File: src/rtl/shared_not_arbiter_pkg.sv
// ---------------------------------------------------------------------------
// shared_not_arbiter_pkg
// Shared definitions for the shared NOT-stage arbiter:
//   - state encoding of the sequencing FSM
//   - default requester count and completed-operation counter width
//   - ptr_width(): width of a requester index for a given requester count
// ---------------------------------------------------------------------------
package shared_not_arbiter_pkg;

    localparam int DEF_N     = 4;
    localparam int DEF_CNT_W = 8;

    typedef enum logic [1:0] {
        IDLE  = 2'b00,
        SERVE = 2'b01,
        DONE  = 2'b10
    } state_t;

    // A single requester still needs a 1-bit pointer, so clamp at 1.
    function automatic int ptr_width(input int n);
        return (n > 1) ? $clog2(n) : 1;
    endfunction

endpackage

File: src/rtl/shared_not_arbiter_rr_pick.sv
// ---------------------------------------------------------------------------
// shared_not_arbiter_rr_pick
// Combinational round-robin winner selection. Scans req starting at ptr,
// wrapping modulo N, and reports the first requester found.
//
// Ports:
//   req    in  [N-1:0]      request vector
//   ptr    in  [PTR_W-1:0]  index holding highest priority this round
//   winner out [PTR_W-1:0]  selected requester (0 when none found)
//   found  out              at least one request is pending
// ---------------------------------------------------------------------------
module shared_not_arbiter_rr_pick
    import shared_not_arbiter_pkg::*;
#(
    parameter int N     = DEF_N,
    parameter int PTR_W = ptr_width(N)
) (
    input  logic [N-1:0]     req,
    input  logic [PTR_W-1:0] ptr,
    output logic [PTR_W-1:0] winner,
    output logic             found
);

    int               idx;
    logic [PTR_W-1:0] idx_v;

    // Walk the offsets from farthest to nearest so that the nearest pending
    // request (lowest offset from ptr) is the last one written and wins.
    always_comb begin
        winner = '0;
        found  = 1'b0;
        idx    = 0;
        idx_v  = '0;
        for (int k = N - 1; k >= 0; k--) begin
            idx   = (int'(ptr) + k) % N;
            idx_v = PTR_W'(idx);
            if (req[idx_v]) begin
                winner = idx_v;
                found  = 1'b1;
            end
        end
    end

endmodule

File: src/rtl/shared_not_arbiter.sv
// ---------------------------------------------------------------------------
// shared_not_arbiter
// Round-robin arbiter and sequencer that shares one gate-level NOT stage
// among N requesters. A granted requester's operand is latched, inverted
// through the NOT primitive, and returned with a one-hot acknowledge.
//
// Ports:
//   clk       in             system clock, rising edge
//   rst       in             synchronous active-high reset
//   req       in  [N-1:0]    per-requester request, held until its ack
//   din       in  [N-1:0]    per-requester operand, sampled at grant
//   grant     out [N-1:0]    one-hot, registered, held through the service
//   ack       out [N-1:0]    one-hot, one-cycle result-valid pulse
//   dout      out            inverted operand, valid while ack is non-zero
//   busy      out            FSM is not IDLE
//   op_count  out [CNT_W-1:0] completed operations, wrapping
//
// state | meaning
// ------+-----------------------------------------------------------------
// IDLE  | no service; winner picked from req, grant/operand load on exit
// SERVE | operand passes through the NOT stage into the result register
// DONE  | ack and dout presented; counter and pointer advance on exit
// ---------------------------------------------------------------------------
module shared_not_arbiter
    import shared_not_arbiter_pkg::*;
#(
    parameter int N     = DEF_N,
    parameter int CNT_W = DEF_CNT_W
) (
    input  logic             clk,
    input  logic             rst,
    input  logic [N-1:0]     req,
    input  logic [N-1:0]     din,
    output logic [N-1:0]     grant,
    output logic [N-1:0]     ack,
    output logic             dout,
    output logic             busy,
    output logic [CNT_W-1:0] op_count
);

    localparam int PTR_W = ptr_width(N);

    state_t           state;
    state_t           state_nxt;
    logic [PTR_W-1:0] ptr;
    logic [PTR_W-1:0] win_q;
    logic [PTR_W-1:0] pick;
    logic             found;
    logic [N-1:0]     pick_onehot;
    logic             operand;
    logic             result;
    wire              not_out;

    shared_not_arbiter_rr_pick #(
        .N     (N),
        .PTR_W (PTR_W)
    ) u_rr_pick (
        .req    (req),
        .ptr    (ptr),
        .winner (pick),
        .found  (found)
    );

    // The single shared inverter every requester is time-multiplexed onto.
    not u_not (not_out, operand);

    assign pick_onehot = N'(1) << pick;

    always_ff @(posedge clk) begin
        if (rst) begin
            state    <= IDLE;
            grant    <= '0;
            ptr      <= '0;
            win_q    <= '0;
            operand  <= 1'b0;
            result   <= 1'b0;
            op_count <= '0;
        end else begin
            state <= state_nxt;
            case (state)
                IDLE: begin
                    if (found) begin
                        grant   <= pick_onehot;
                        win_q   <= pick;
                        operand <= din[pick];
                    end
                end
                SERVE: begin
                    result <= not_out;
                end
                DONE: begin
                    grant    <= '0;
                    op_count <= op_count + CNT_W'(1);
                    // The served requester drops to lowest priority.
                    ptr      <= (win_q == PTR_W'(N - 1)) ? '0 : win_q + PTR_W'(1);
                end
                default: begin
                    grant <= '0;
                end
            endcase
        end
    end

    // ack/dout are decoded from registered state and registered grant/result,
    // so they are clean one-cycle pulses aligned with DONE.
    always_comb begin
        state_nxt = state;
        ack       = '0;
        dout      = 1'b0;
        busy      = 1'b1;
        case (state)
            IDLE: begin
                busy = 1'b0;
                if (found) begin
                    state_nxt = SERVE;
                end
            end
            SERVE: begin
                state_nxt = DONE;
            end
            DONE: begin
                state_nxt = IDLE;
                ack       = grant;
                dout      = result;
            end
            default: begin
                state_nxt = IDLE;
                busy      = 1'b0;
            end
        endcase
    end

endmodule
File: config.mk
export PLATFORM = ihp-sg13g2
export DESIGN_NAME = shared_not_arbiter
export DESIGN_NICKNAME = d
export VERILOG_FILES = /design/src/rtl/shared_not_arbiter_pkg.sv /design/src/rtl/shared_not_arbiter_rr_pick.sv /design/src/rtl/shared_not_arbiter.sv
export SDC_FILE = /design/constraint.sdc
export NUM_CORES = 1
export LEC_CHECK = 0
export ABC_CLOCK_PERIOD_IN_PS = 2200
export BUFFER_PORTS_ARGS = -buffer_cell sg13g2_buf_1
export CELL_PAD_IN_SITES_DETAIL_PLACEMENT = 1
export CELL_PAD_IN_SITES_GLOBAL_PLACEMENT = 1
export CORE_MARGIN = 30
export CORE_UTILIZATION = 45
export DETAILED_ROUTE_END_ITERATION = 6
export PLACE_DENSITY = 0.92
export SLEW_MARGIN = 20
export SYNTH_ARGS = -nofsm -noshare
export SYNTH_HDL_FRONTEND = slang
export SYNTH_SLANG_ARGS = --single-unit
File: constraint.sdc
create_clock -name clk -period 2.2 [get_ports clk]
set_input_delay 0.44 -clock clk [delete_from_list [all_inputs] [get_ports clk]]
set_output_delay 0.44 -clock clk [all_outputs]
set_load 0.1 [all_outputs]
# Yosys cells after proc, flatten, opt, wreduce, memory -nomap -nowiden
# Cells that the tools add are included.
[word_totals]
input_bits = 10
register_bits = 20
output_inout_bits = 18
wordCells = 54
[op_classes]
mux = 26
bitwise = 2
eq_ne = 4
shifts = 1
order_cmp = 5
n_reduce_logical = 4
add_sub_neg = 5
[ops]
columns = ["cell", "n"]
rows = [
  ["2-bit by 3-bit less-than comparator with 1-bit output, second input constant", 5],
  ["2-bit two-way mux", 6],
  ["1-bit two-way mux", 11],
  ["1-bit binary-select mux with 2-bit select", 5],
  ["8-bit by 1-bit adder with 8-bit output, second input constant", 1],
  ["4-bit two-way mux", 2],
  ["4-bit case mux with 2 select lines", 1],
  ["2-bit by 1-bit adder with 2-bit output, second input constant", 2],
  ["2-bit adder, second input constant", 2],
  ["2-bit == test, second input constant", 2],
  ["2-bit case mux with 2 select lines", 1],
  ["2-bit AND reduction", 2],
  ["1-bit by 2-bit << shifter with 4-bit output, first input constant", 1],
  ["2-bit by 1-bit == test with 1-bit output, second input constant", 1],
  ["2-bit logical NOT", 1],
  ["2-bit != test, second input constant", 1],
  ["1-bit inverter", 2],
  ["2-bit OR reduction", 1],
]

# Depth between registers and ports, before layout
# Gate-level depths: netlist (run 1).
[depth]
word_depth = 10
mapped_depth = 6
depth_no_buf = 5

# By module
# From an unflattened synthesis (run 1), not the netlist that was laid out.
[hier_totals]
hier_cells = 115
area_unflattened_um2 = 1906.9
[modules_own_cells]
columns = ["module", "n_inst", "cells_per_inst", "area_per_inst_um2", "seq_area_each_um2"]
rows = [
  ["shared_not_arbiter", 1, 102, 1772.7, 979.8],
  ["shared_not_arbiter_rr_pick", 1, 13, 134.3, 0.0],
]

# Worst setup path before layout (run 1)
# OpenSTA, ideal clock, no wires.
[synth_path]
path_type = "register to output"
start = "reg grant[0]"
end = "out ack[0]"
path_stages_with_launch = 2
slack_ps = 869
path_buffers = 0
t_required_ps = 1760
arrival_time_ps = 891
cell_sequence = "dfrbpq_1 > and2_1"
[synth_between]
elab_chain_cells = 1
[synth_rtl]
columns = ["element", "line_no", "rtl"]
rows = [
  ["from (decl)", "shared_not_arbiter.sv:34", "output logic [N-1:0] grant,"],
  ["from (signal assigned)", "shared_not_arbiter.sv:83", "grant <= pick_onehot;"],
  ["4-bit two-way mux", "shared_not_arbiter.sv:111", "case (state)"],
  ["to (decl)", "shared_not_arbiter.sv:35", "output logic [N-1:0] ack,"],
]
# No other way between the ends.

# Worst setup path in the final report (run 1)
[layout_path]
start = "reg state[1]"
end = "out dout"
[layout_between]
elab_chain_cells = 2
[layout_rtl]
columns = ["element", "line_no", "rtl"]
rows = [
  ["from (decl)", "shared_not_arbiter.sv:43", "state_t state;"],
  ["from (signal assigned)", "shared_not_arbiter.sv:79", "state <= state_nxt;"],
  ["2-bit == test", "shared_not_arbiter.sv:111", ""],
  ["1-bit two-way mux", "shared_not_arbiter.sv:111", ""],
  ["to (decl)", "shared_not_arbiter.sv:36", "output logic dout,"],
]
# No other way between the ends.

==> results of run 1 <==
[layout make-up]
type | count | share of cell area (%)
clock buffer | 5 | 1.97
sequential | 20 | 42.5
timing repair buffer | 31 | 9.76
multi-input combinational | 85 | 36.9
inverter | 11 | 2.60
tie | 20 | 6.30
[worst paths after layout]
check           start       end  slack (ns)
max          state[1]      dout        0.51
min          grant[2]  grant[2]        0.32
max reg2reg    ptr[1]   operand        0.87
min reg2reg  grant[2]  grant[2]        0.32
[sequential cells by signal, summed over array words and instances (netlist names)]
signal,flops
grant,4
state,2
win_q,2
ptr,2
result,1
operand,1
op_count,8
[through the flow]
step	setup slack (ns)	hold slack [ns]	cells	area, µm²	utilization (%)
3_5_place_dp	0.608	0.302	167	2260	53.8
2_1_floorplan	0.869	0.282	140	2070	-
6_report	0.509	0.320	172	2300	54.9
3_3_place_gp	0.688	0.292	167	2260	53.8
5_1_grt	0.402	0.339	172	2300	54.9
4_1_cts	0.490	0.319	172	2300	54.9
[logic make-up after synthesis]
family	Yosys count	share of synthesized area, %
flip-flops	20	50.7
multiplexers	3	2.81
AO/OA/AOI/OAI	15	7.60
AND/OR/NAND/NOR	58	26.7
other	1	0.375
XOR/XNOR	9	6.75
buffers and inverters	15	5.07
[report_power, final]
part           total (mW)  switching (mW)  internal, mW
Clock               0.124          0.0790        0.0454
Combinational       0.108          0.0762        0.0321
Sequential          0.523          0.0111         0.512
Total               0.756           0.166         0.590
[worst max-delay path: cells and delay by family (launching register included)]
family	cells	cell delay, ns
buf+inv	2	0.52
simple gates	2	0.29
flops	1	0.25
[placed cells by master, fill, tap and decap left out, types with 5 or more instances in the layout]
master,instances
a21oi_1,11
and2_1,6
buf_1,31
buf_2,5
dfrbpq_1,20
inv_1,11
nand2_1,11
nor2_1,20
tiehi,20
xor2_1,5
[layer usage]
layer	vias to the layer above	GRT usage, %
Metal1	491	-
Metal2	408	10.8
Metal3	9	5.13
Metal4	0	0
Metal5	-	0
==> results by group, run 1 <==
Power and ir drop
  • VDD IR max: 3.12 mV
  • LEAKAGE: around 110 nW
  • Power per cell area: 328 mW/mm²
  • Power, Total: around 0.76 mW

Timing
  • Tcrit/Tclk final: 76.9%
  • Max-fanout violation count: 0
  • Least-Margin Pin Slew: around 0.44 ns
  • Final hold vios: 0
  • FMAX: 0.591 GHz
  • Final setup violation count: 0
  • Slew headroom: 82.4%
  • Layout Skew: 0.00790 ns
  • Fin. max-slew vios: 0
  • Setup TNS: 0 ns
  • RSZ-0062 raised after global routing: no
  • Final period demand of the worst path: 1.69 ns

Drt
  • Metal4 wire len: 59 µm
  • Top routing layer used: Metal4
  • Routed Antenna Nets: 0
  • Wire length per cell: 24.7 µm
  • Vias per cell: 5.28
  • Drt pass-1 iters: 3
  • Via count: 908
  • Wire length on Metal2: 2630 µm
  • Number of DRC markers in iteration 0: 59
  • Routed Metal3 length: about 1600 µm
  • Drt total wl: 4250 µm
  • DRC viols: 0

Die
  • Die ar.: 0.0158 mm²
  • Row cnt: 17
  • I/O pins: 28
  • N_taps: 0
  • Die X: 126 µm
  • Die Y: 126 µm
  • Core ar.: 0.00419 mm²
  • Initial Utilization: between 40% and 50%

Finish
  • Area growth syn-to-layout: 19.1%
  • Multi-input logic area: 849 µm²
  • Fraction of layout cells with a size suffix above 1: 5.81%
  • Storage cell area: 980 µm²
  • FILL cells: 309
  • # diodes: 0
  • NumNets Final: 184

Clocking
  • Post-cts sizing count: 0
  • Later-pin clock latency in the skew report: 0.19 ns
  • Root Buffer: buf_2
  • CTS Buf Count: 5
  • Post-CTS setup buffers: 0
  • CTS max path bufs: 2
  • Cts hold-fix bufs: 0
  • CTS tree: done
  • Clock sinks: 20
  • H-tree levels: 2
  • Clk slew on worst S/H paths: ~0.07 ns

Yosys
  • Seq/Total Area, Yosys: 50.7%
  • Cell count after synthesis: 121
  • Synth cell count leaders: dfrbpq_1 (20), nor2_1 (20), a21oi_1 (11), inv_1 (11), nand2_1 (11)
  • Syn_area_per_cell: 16.0 µm²
  • Cell accounting for the most synthesized area: dfrbpq_1
  • Cell Area, Synth: 0.00193 mm²
  • Synth unique cells: 26
  • Synth warnings: 1
  • Main area contributors after synthesis: dfrbpq_1 (51%), nor2_1 (7.5%), a21oi_1 (5.2%), nand2_1 (4.1%), xor2_1 (3.8%)
  • Ys flop type: dfrbpq_1
  • Post-synth top area share: 50.7%
  • Synth Register Bits: 20

Run
  • Max-Cap Viols: 0

Critical path
  • Crit path max-delay cell type: buf_1
  • Worst-path maximum fanout: 6
  • Critical Path, Cell by Cell: nor2b_2 > buf_1 > and2_1 > buf_1
  • WS Path Type: reg2out
  • Critical Path RT: 1.76 ns
  • Worst-case reg-to-reg path depth: 4
  • CP most frequent cell: buf_1
  • Crit. End Element: output port
  • Worst Setup Start Kind: register
  • Critical Path Max Stage Delay: around 0.35 ns
  • WP data arrival: 1.25 ns

Worst hold path
  • Hold path depth: 2
  • Worst min path class: reg2reg

Outcome
  • Status: finished, final reports clean

Global route
  • Gr usage total: 3.82%
  • Pin count of the biggest net entering global routing: 8
  • Vias in the first global route: 967
  • Initial antenna violation count: 0
  • First-pass GRT wire length: about 6500 µm
  • Total gr overflow: 0

Placed design
  • HPWL Detailed: 3580 µm
  • Gpl congestion: 0.520
  • PortBufs: 27
Note: power is estimated with default switching activity, not from simulation.
==> run 2, diff against run 1 <==
- ABC_AREA: default -> 1
- ABC_CLOCK_PERIOD_IN_PS: 2200 -> 1400
- CORE_UTILIZATION: 45 -> 38
- PLACE_DENSITY: 0.92 -> 0.83
- clock period: 2.2 -> 1.4 ns (I/O delays scaled with it)
==> results by group, run 2 <==
Timing
  • RSZ-0062 raised after global routing: no (unchanged)
  • Final hold vios: 0 (unchanged)
  • Slew headroom: 82.7% (was 82.4%)
  • Setup TNS: 0 ns (unchanged)
  • Max-fanout violation count: 0 (unchanged)
  • Fin. max-slew vios: 0 (unchanged)
  • FMAX: 0.790 GHz
  • Final setup violation count: 0 (unchanged)
  • Least-Margin Pin Slew: 0.433 ns (was 0.440 ns)
  • Tcrit/Tclk final: 90.4%
  • Final period demand of the worst path: 1.27 ns
  • Layout Skew: 0.00437 ns (was 0.00790 ns)

Drt
  • Via count: 1036 (was 908)
  • Vias per cell: 4.93 (was 5.28)
  • Top routing layer used: Metal4 (unchanged)
  • Routed Antenna Nets: 0 (unchanged)
  • Number of DRC markers in iteration 0: 25 (was 59)
  • DRC viols: 0 (unchanged)
  • Wire length per cell: 21.3 µm (was 24.7 µm)
  • Drt pass-1 iters: 3 (unchanged)
  • Metal4 wire len: 11 µm (was 59 µm)
  • Drt total wl: 4470 µm (was 4250 µm)
  • Routed Metal3 length: 1640 µm (was 1570 µm)
  • Wire length on Metal2: 2810 µm (was 2630 µm)

Critical path
  • Worst setup path start: ptr[0] (was state[1])
  • Crit path max-delay cell type: dfrbpq_1 (was buf_1)
  • WS Path Type: reg2reg (was reg2out)
  • Delay-heaviest family, CP: simple AND/OR/NAND/NOR gates (was buffers and inverters)
  • Reg-to-reg slack, setup: 0.13 ns (was 0.87 ns)
  • Critical Path Max Stage Delay: 0.23 ns (was 0.35 ns)
  • R2r endpoint: operand (unchanged)
  • Worst Setup Start Kind: register (unchanged)
  • Worst R2R Start: ptr[0] (was ptr[1])
  • Crit path buf inv count: 1 (was 2)
  • Critical Path RT: 1.47 ns (was 1.76 ns)
  • Worst-case reg-to-reg path depth: 13 (was 4)
  • Crit. End Element: register (was output port)
  • Critical Path, Cell by Cell: buf_8 > xor2_1 > nor2_1 > nor2_2 > nand2_2 > nand2_2 > nand2_2 > nand2_1 > nor2_1 > nor2b_2 > nand2_1 > nor2_1 > nor2b_1 (was nor2b_2 > buf_1 > and2_1 > buf_1)
  • Worst-path maximum fanout: 8 (was 6)
  • WP data arrival: 1.34 ns (was 1.25 ns)

Yosys
  • Synth warnings: 1 (unchanged)
  • Syn_area_per_cell: 13.9 µm² (was 16.0 µm²)
  • Most frequent cell after synthesis: nor2_1
  • Synth unique cells: 23 (was 26)
  • Post-synth top area share: 45.3% (was 50.7%)
  • Cell accounting for the most synthesized area: dfrbpq_1 (unchanged)
  • Ys flop type: dfrbpq_1 (unchanged)
  • Main area contributors after synthesis: dfrbpq_1 (45%), nor2_1 (8.4%), nand2_1 (7.4%), nor2_2 (4.5%), nand2_2 (4.0%) (was dfrbpq_1 (51%), nor2_1 (7.5%), a21oi_1 (5.2%), nand2_1 (4.1%), xor2_1 (3.8%))
  • Synth cell count leaders: nor2_1 (25), nand2_1 (22), dfrbpq_1 (20), inv_1 (15) (was dfrbpq_1 (20), nor2_1 (20), a21oi_1 (11), inv_1 (11), nand2_1 (11))
  • Seq/Total Area, Yosys: 45.3% (was 50.7%)
  • Cell Area, Synth: 0.00216 mm² (was 0.00193 mm²)
  • Cell count after synthesis: 156 (was 121)
  • Synth Register Bits: 20 (unchanged)

Power and ir drop
  • VDD IR max: 4.92 mV (was 3.12 mV)
  • LEAKAGE: 159 nW (was 106 nW)
  • Pint: 1.04 mW (was 0.590 mW)
  • Clock share of power: 18.2% (was 16.5%)
  • Power per cell area: 533 mW/mm² (was 328 mW/mm²)
  • Sequential share of power: 61.0% (was 69.2%)
  • Net Sw Frac: 25.0% (was 22.0%)
  • Net switching power: 0.347 mW (was 0.166 mW)
  • Gate power share: 20.8% (was 14.3%)

Clocking
  • Cts hold-fix bufs: 0 (unchanged)
  • Clock sinks: 20 (unchanged)
  • CTS Buf Count: 5 (unchanged)
  • Later-pin clock latency in the skew report: 0.19 ns (about the same)
  • CTS tree: done (unchanged)
  • CTS max path bufs: 2 (unchanged)
  • Clk slew on worst S/H paths: 0.04 ns (was 0.07 ns)
  • H-tree levels: 2 (unchanged)
  • Root Buffer: buf_4 (was buf_2)

Placed design
  • PortBufs: 27 (unchanged)
  • Gpl congestion: 0.487 (was 0.520)
  • HPWL Detailed: 3810 µm (was 3580 µm)

Finish
  • Most common cell after layout, fill and taps aside: buf_1 (unchanged)
  • NumNets Final: 222 (was 184)
  • Largest registers: op_count (8), grant (4) (unchanged)
  • Most frequent cells in the layout: buf_1 (25), nand2_1 (22), nor2_1 (21) (was buf_1 (31), nor2_1 (20), dfrbpq_1 (20), tiehi (20))
  • Final Util: 48.3% (was 54.9%)
  • Max reg flops: 8 (unchanged)
  • Area growth syn-to-layout: 20.2% (was 19.1%)
  • Largest register by flop count: op_count (unchanged)
  • Fraction of layout cells with a size suffix above 1: 21.4% (was 5.81%)
  • # diodes: 0 (unchanged)

Outcome
  • Status: finished, final reports clean (unchanged)

Die
  • Initial Utilization: 40.2% (was 46.1%)
  • Core ar.: 0.00538 mm² (was 0.00419 mm²)
  • Die X: 135 µm (was 126 µm)
  • N_taps: 0 (unchanged)
  • Die ar.: 0.0183 mm² (was 0.0158 mm²)
  • I/O pins: 28 (unchanged)
  • Row cnt: 19 (was 17)
  • Die Y: 135 µm (was 126 µm)

Global route
  • Gr usage total: 3.51% (was 3.82%)
  • Pin count of the biggest net entering global routing: 9 (was 8)
  • Total gr overflow: 0 (unchanged)
  • Vias in the first global route: 1137 (was 967)
  • First-pass GRT wire length: 7010 µm (was 6500 µm)
  • Initial antenna violation count: 0 (unchanged)

Worst hold path
  • Worst min path class: reg2reg (unchanged)
  • Hold endpoint: result (was grant[2])
  • Hold path depth: 1 (was 2)
  • Hold Crit Start: operand (was grant[2])

Run
  • Max-Cap Viols: 0 (unchanged)
-- run 2: cell types whose count changed in the layout (fill, tap and decap cells not counted), moves of 5 or more --
cell / change
nand2_1: +11
nor3_1: +6
and2_1: -5
buf_1: -6
inv_2: +8
o21ai_1: +7
buf_4: +6
nor2_2: +13
nand2_2: +8
-- run 2: area by class of cell --
type | instances | area (µm²)
Fill cell | 420 | 2780
Multi-Input combinational cell | 109 | 987
Sequential cell | 20 | 980
Timing Repair Buffer | 32 | 265
Inverter | 24 | 151
Tie cell | 20 | 145
Clock buffer | 5 | 72.6
-- run 2: worst register-to-register path: stages, from the launching register on --
cell	delay (ns)
dfrbpq_1	0.23
buf_8	0.11
xor2_1	0.17
nor2_1	0.09
nor2_2	0.06
nand2_2	0.05
nand2_2	0.03
nand2_2	0.11
nand2_1	0.07
nor2_1	0.05
nor2b_2	0.05
nand2_1	0.05
nor2_1	0.06
nor2b_1	0.04
-- run 2: timing repair --
action,in CTS,in global routing
gates resized for setup,0,1
setup buffers,0,2
endpoints found under the setup margin,0,1
-- run 2: routing by layer --
layer / vias to the layer above / track usage (%)
Metal1: 588 / -
Metal3: 2 / 4.75
Metal2: 446 / 9.89
Metal4: 0 / 0
Metal5: - / 0
-- run 2: worst max path at each step --
stage | depth (start not counted) | slack [ns] | end
after floorplan | 12 | 0.04 | op_count[7]
after global placement | 13 | 0.16 | operand
after detailed placement | 13 | 0.1 | operand
after CTS | 13 | 0.08 | operand
after global routing | 13 | 0.02 | operand
final | 13 | 0.13 | operand
-- run 2: power groups by stage --
stage          sequential, mW  clock (mW)  combinational [mW]
2_1_floorplan           0.903           0               0.181
3_3_place_gp            0.855           0               0.275
3_5_place_dp            0.855           0               0.284
4_1_cts                 0.845       0.265               0.285
5_1_grt                 0.848       0.286               0.318
6_report                0.846       0.252               0.289
-- run 2: stage by stage --
| stage | setup slack [ns] | hold slack, ns | instances | instance area [µm²] | power, mW |
|---|---|---|---|---|---|
| global route | 0.0164 | 0.298 | 210 | 2600 | 1.45 |
| finish | 0.135 | 0.274 | 210 | 2600 | 1.39 |
| global placement | 0.158 | 0.266 | 203 | 2500 | 1.13 |
| floorplan | 0.0380 | 0.247 | 175 | 2320 | 1.08 |
| detailed placement | 0.0982 | 0.269 | 203 | 2500 | 1.14 |
| CTS | 0.0848 | 0.279 | 208 | 2580 | 1.40 |
-- run 2: cells by family (layout without fill, tap and decap cells) --
family | count (synthesis) | after routing | synth area share, %
xor+xnor | 3 | 3 | 2.01
other cells | 1 | 20 | 0.336
buf+inv | 26 | 61 | 9.40
flops | 20 | 20 | 45.3
simple gates | 89 | 89 | 35.7
compound gates | 17 | 17 | 7.30
==> run 3, diff against run 2 <==
- CTS_CLUSTER_DIAMETER: default -> 200
- SYNTH_HIERARCHICAL: default -> 1
==> results by group, run 3 <==
Placed design
  • DP Area: 0.00243 mm² (was 0.00250 mm²)
  • PortBufs: 27 (unchanged)
  • HPWL Detailed: 3660 µm (was 3810 µm)
  • Gpl congestion: 0.498 (was 0.487)

Yosys
  • Seq/Total Area, Yosys: 47.2% (was 45.3%)
  • Synth unique cells: 25 (was 23)
  • Cell accounting for the most synthesized area: dfrbpq_1 (unchanged)
  • Synth cell count leaders: nor2_1 (23), dfrbpq_1 (20), inv_1 (14), nand2_1 (12) (was nor2_1 (25), nand2_1 (22), dfrbpq_1 (20), inv_1 (15))
  • Cell count after synthesis: 140 (was 156)
  • Post-synth top area share: 47.2% (was 45.3%)
  • Main area contributors after synthesis: dfrbpq_1 (47%), nor2_1 (8.0%), nand2_2 (5.2%), nand3_1 (4.8%), o21ai_1 (4.8%) (was dfrbpq_1 (45%), nor2_1 (8.4%), nand2_1 (7.4%), nor2_2 (4.5%), nand2_2 (4.0%))
  • Cell Area, Synth: 0.00208 mm² (was 0.00216 mm²)
  • Ys flop type: dfrbpq_1 (unchanged)
  • Synth warnings: 4 (was 1)
  • Syn_area_per_cell: 14.8 µm² (was 13.9 µm²)
  • Synth Register Bits: 20 (unchanged)
  • Most frequent cell after synthesis: nor2_1 (unchanged)

Finish
  • Area growth syn-to-layout: 22.3% (was 20.2%)
  • Storage cell area: 980 µm² (unchanged)
  • Largest register by flop count: op_count (unchanged)
  • Max reg flops: 8 (unchanged)
  • NumNets Final: 210 (was 222)
  • # diodes: 0 (unchanged)
  • Final instance area: 0.00254 mm² (was 0.00260 mm²)
  • Most frequent cells in the layout: buf_1 (29), dfrbpq_1 (20), tiehi (20) (was buf_1 (25), nand2_1 (22), nor2_1 (21))
  • FILL cells: 408 (was 420)
  • Fraction of layout cells with a size suffix above 1: 19.2% (was 21.4%)
  • Most common cell after layout, fill and taps aside: buf_1 (unchanged)
  • Multi-input logic area: 951 µm² (was 987 µm²)
  • Largest registers: op_count (8), grant (4) (unchanged)
  • Final Util: 48.1% (was 48.3%)

Clocking
  • CTS max path bufs: 2 (unchanged)
  • H-tree levels: 2 (unchanged)
  • Clock sinks: 20 (unchanged)
  • Cts hold-fix bufs: 0 (unchanged)
  • Root Buffer: buf_4 (unchanged)
  • CTS tree: done (unchanged)
  • Clk slew on worst S/H paths: 0.04 ns (about the same)
  • CTS Buf Count: 5 (unchanged)
  • Later-pin clock latency in the skew report: 0.19 ns (about the same)

Timing
  • Setup TNS: 0 ns (unchanged)
  • FMAX: 0.789 GHz (was 0.790 GHz)
  • Final setup violation count: 0 (unchanged)
  • Max-fanout violation count: 0 (unchanged)
  • Final period demand of the worst path: 1.27 ns (about the same)
  • Least-Margin Pin Slew: 0.435 ns (was 0.433 ns)
  • Slew headroom: 82.6% (was 82.7%)
  • Fin. max-slew vios: 0 (unchanged)
  • Worst Hold Slack: 0.306 ns (was 0.274 ns)
  • Final hold vios: 0 (unchanged)
  • Layout Skew: 0.000356 ns (was 0.00437 ns)
  • Tcrit/Tclk final: 90.5% (was 90.4%)

Run
  • Max-Cap Viols: 0 (unchanged)

Critical path
  • Worst Setup Start Kind: register (unchanged)
  • Crit. End Element: register (unchanged)
  • Worst-path maximum fanout: 8 (unchanged)
  • WS Path Type: reg2reg (unchanged)
  • Critical Path RT: 1.47 ns (about the same)
  • WP data arrival: 1.34 ns (about the same)

Drt
  • DRC viols: 0 (unchanged)
  • Drt pass-1 iters: 4 (was 3)
  • Vias per cell: 5.11 (was 4.93)
  • Number of DRC markers in iteration 0: 24 (was 25)
  • Via count: 1011 (was 1036)
  • Routed Antenna Nets: 0 (unchanged)
  • Wire length per cell: 21.9 µm (was 21.3 µm)
  • Drt total wl: 4340 µm (was 4470 µm)

Global route
  • Total gr overflow: 0 (unchanged)
  • Initial antenna violation count: 0 (unchanged)
  • Vias in the first global route: 1098 (was 1137)
  • First-pass GRT wire length: 6950 µm (was 7010 µm)
  • Pin count of the biggest net entering global routing: 9 (unchanged)
  • Gr usage total: 3.43% (was 3.51%)

Die
  • Die Y: 134 µm (was 135 µm)
  • Row cnt: 19 (unchanged)
  • Initial Utilization: 39.4% (was 40.2%)
  • I/O pins: 28 (unchanged)
  • Die ar.: 0.0179 mm² (was 0.0183 mm²)
  • Die X: 134 µm (was 135 µm)
  • N_taps: 0 (unchanged)
  • Core ar.: 0.00527 mm² (was 0.00538 mm²)

Outcome
  • Status: finished, final reports clean (unchanged)

Worst hold path
  • Worst min path class: reg2reg (unchanged)

Power and ir drop
  • VDD IR max: 3.27 mV (was 4.92 mV)
  • LEAKAGE: 157 nW (was 159 nW)
  • Power per cell area: 543 mW/mm² (was 533 mW/mm²)
## run 3: cell count changes after synthesis, moves of 2 or more
cell / delta
nand3_1: +3
nor2_1: -2
nor3_1: -3
nand2_1: -10
nand2_2: +2
o21ai_1: +2
inv_2: -8
nor2_2: -5
## run 3: metal layers
| layer | GRT usage [%] | vias up | wire (µm) |
|---|---|---|---|
| Metal5 | 0 | - | 0 |
| Metal4 | 0 | 0 | 6 |
| Metal3 | 4.68 | 2 | 1590 |
| Metal2 | 9.61 | 441 | 2750 |
| Metal1 | - | 568 | - |
## run 3: what timing repair did
action / in CTS / in global routing
setup buffers: 0 / 4
endpoints found under the setup margin: 0 / 6
resized for setup: 0 / 2
## run 3: final timing paths
kind	start	to	slack [ns]	depth (start not counted)
setup / recovery	ptr[0]	operand	0.13	11
hold / removal	operand	result	0.31	1
setup reg to reg	ptr[0]	operand	0.13	11
hold reg to reg	operand	result	0.31	1
## run 3: layout make-up
| cell class | instances | share of cell area (%) |
|---|---|---|
| multi-input combinational | 101 | 37.5 |
| tie | 20 | 5.72 |
| timing repair buffer | 36 | 11.4 |
| clock buffer | 5 | 2.86 |
| sequential | 20 | 38.6 |
| inverter | 16 | 3.93 |
## run 3: stage by stage
step / power [mW] / setup slack (ns) / instances
2_1_floorplan: 1.07 / 0.113 / 159
3_3_place_gp: 1.11 / 0.150 / 189
3_5_place_dp: 1.12 / 0.0570 / 189
4_1_cts: 1.37 / 0.0471 / 194
5_1_grt: 1.44 / -0.0207 / 198
6_report: 1.38 / 0.132 / 198
## run 3: power by group
group	internal (mW)	total, mW	switching (mW)
combinational	0.0784	0.278	0.199
clock	0.131	0.255	0.124
sequential	0.828	0.846	0.0183
## run 3: cell families after synthesis
kind of cell	synth area share, %
buf+inv	7.34
simple gates	34.7
other cells	0.350
flops	47.2
xor+xnor	2.10
compound gates	8.30
## run 3: worst max-delay path: stages (launching register included)
cell and delay (ns):
dfrbpq_1 0.19, buf_4 0.13, inv_4 0.04, nand2_1 0.04
nand2_2 0.06, nand2_2 0.05, nand2b_1 0.06, o21ai_1 0.19
buf_1 0.13, nand3_1 0.09, and4_1 0.11, a21oi_1 0.06
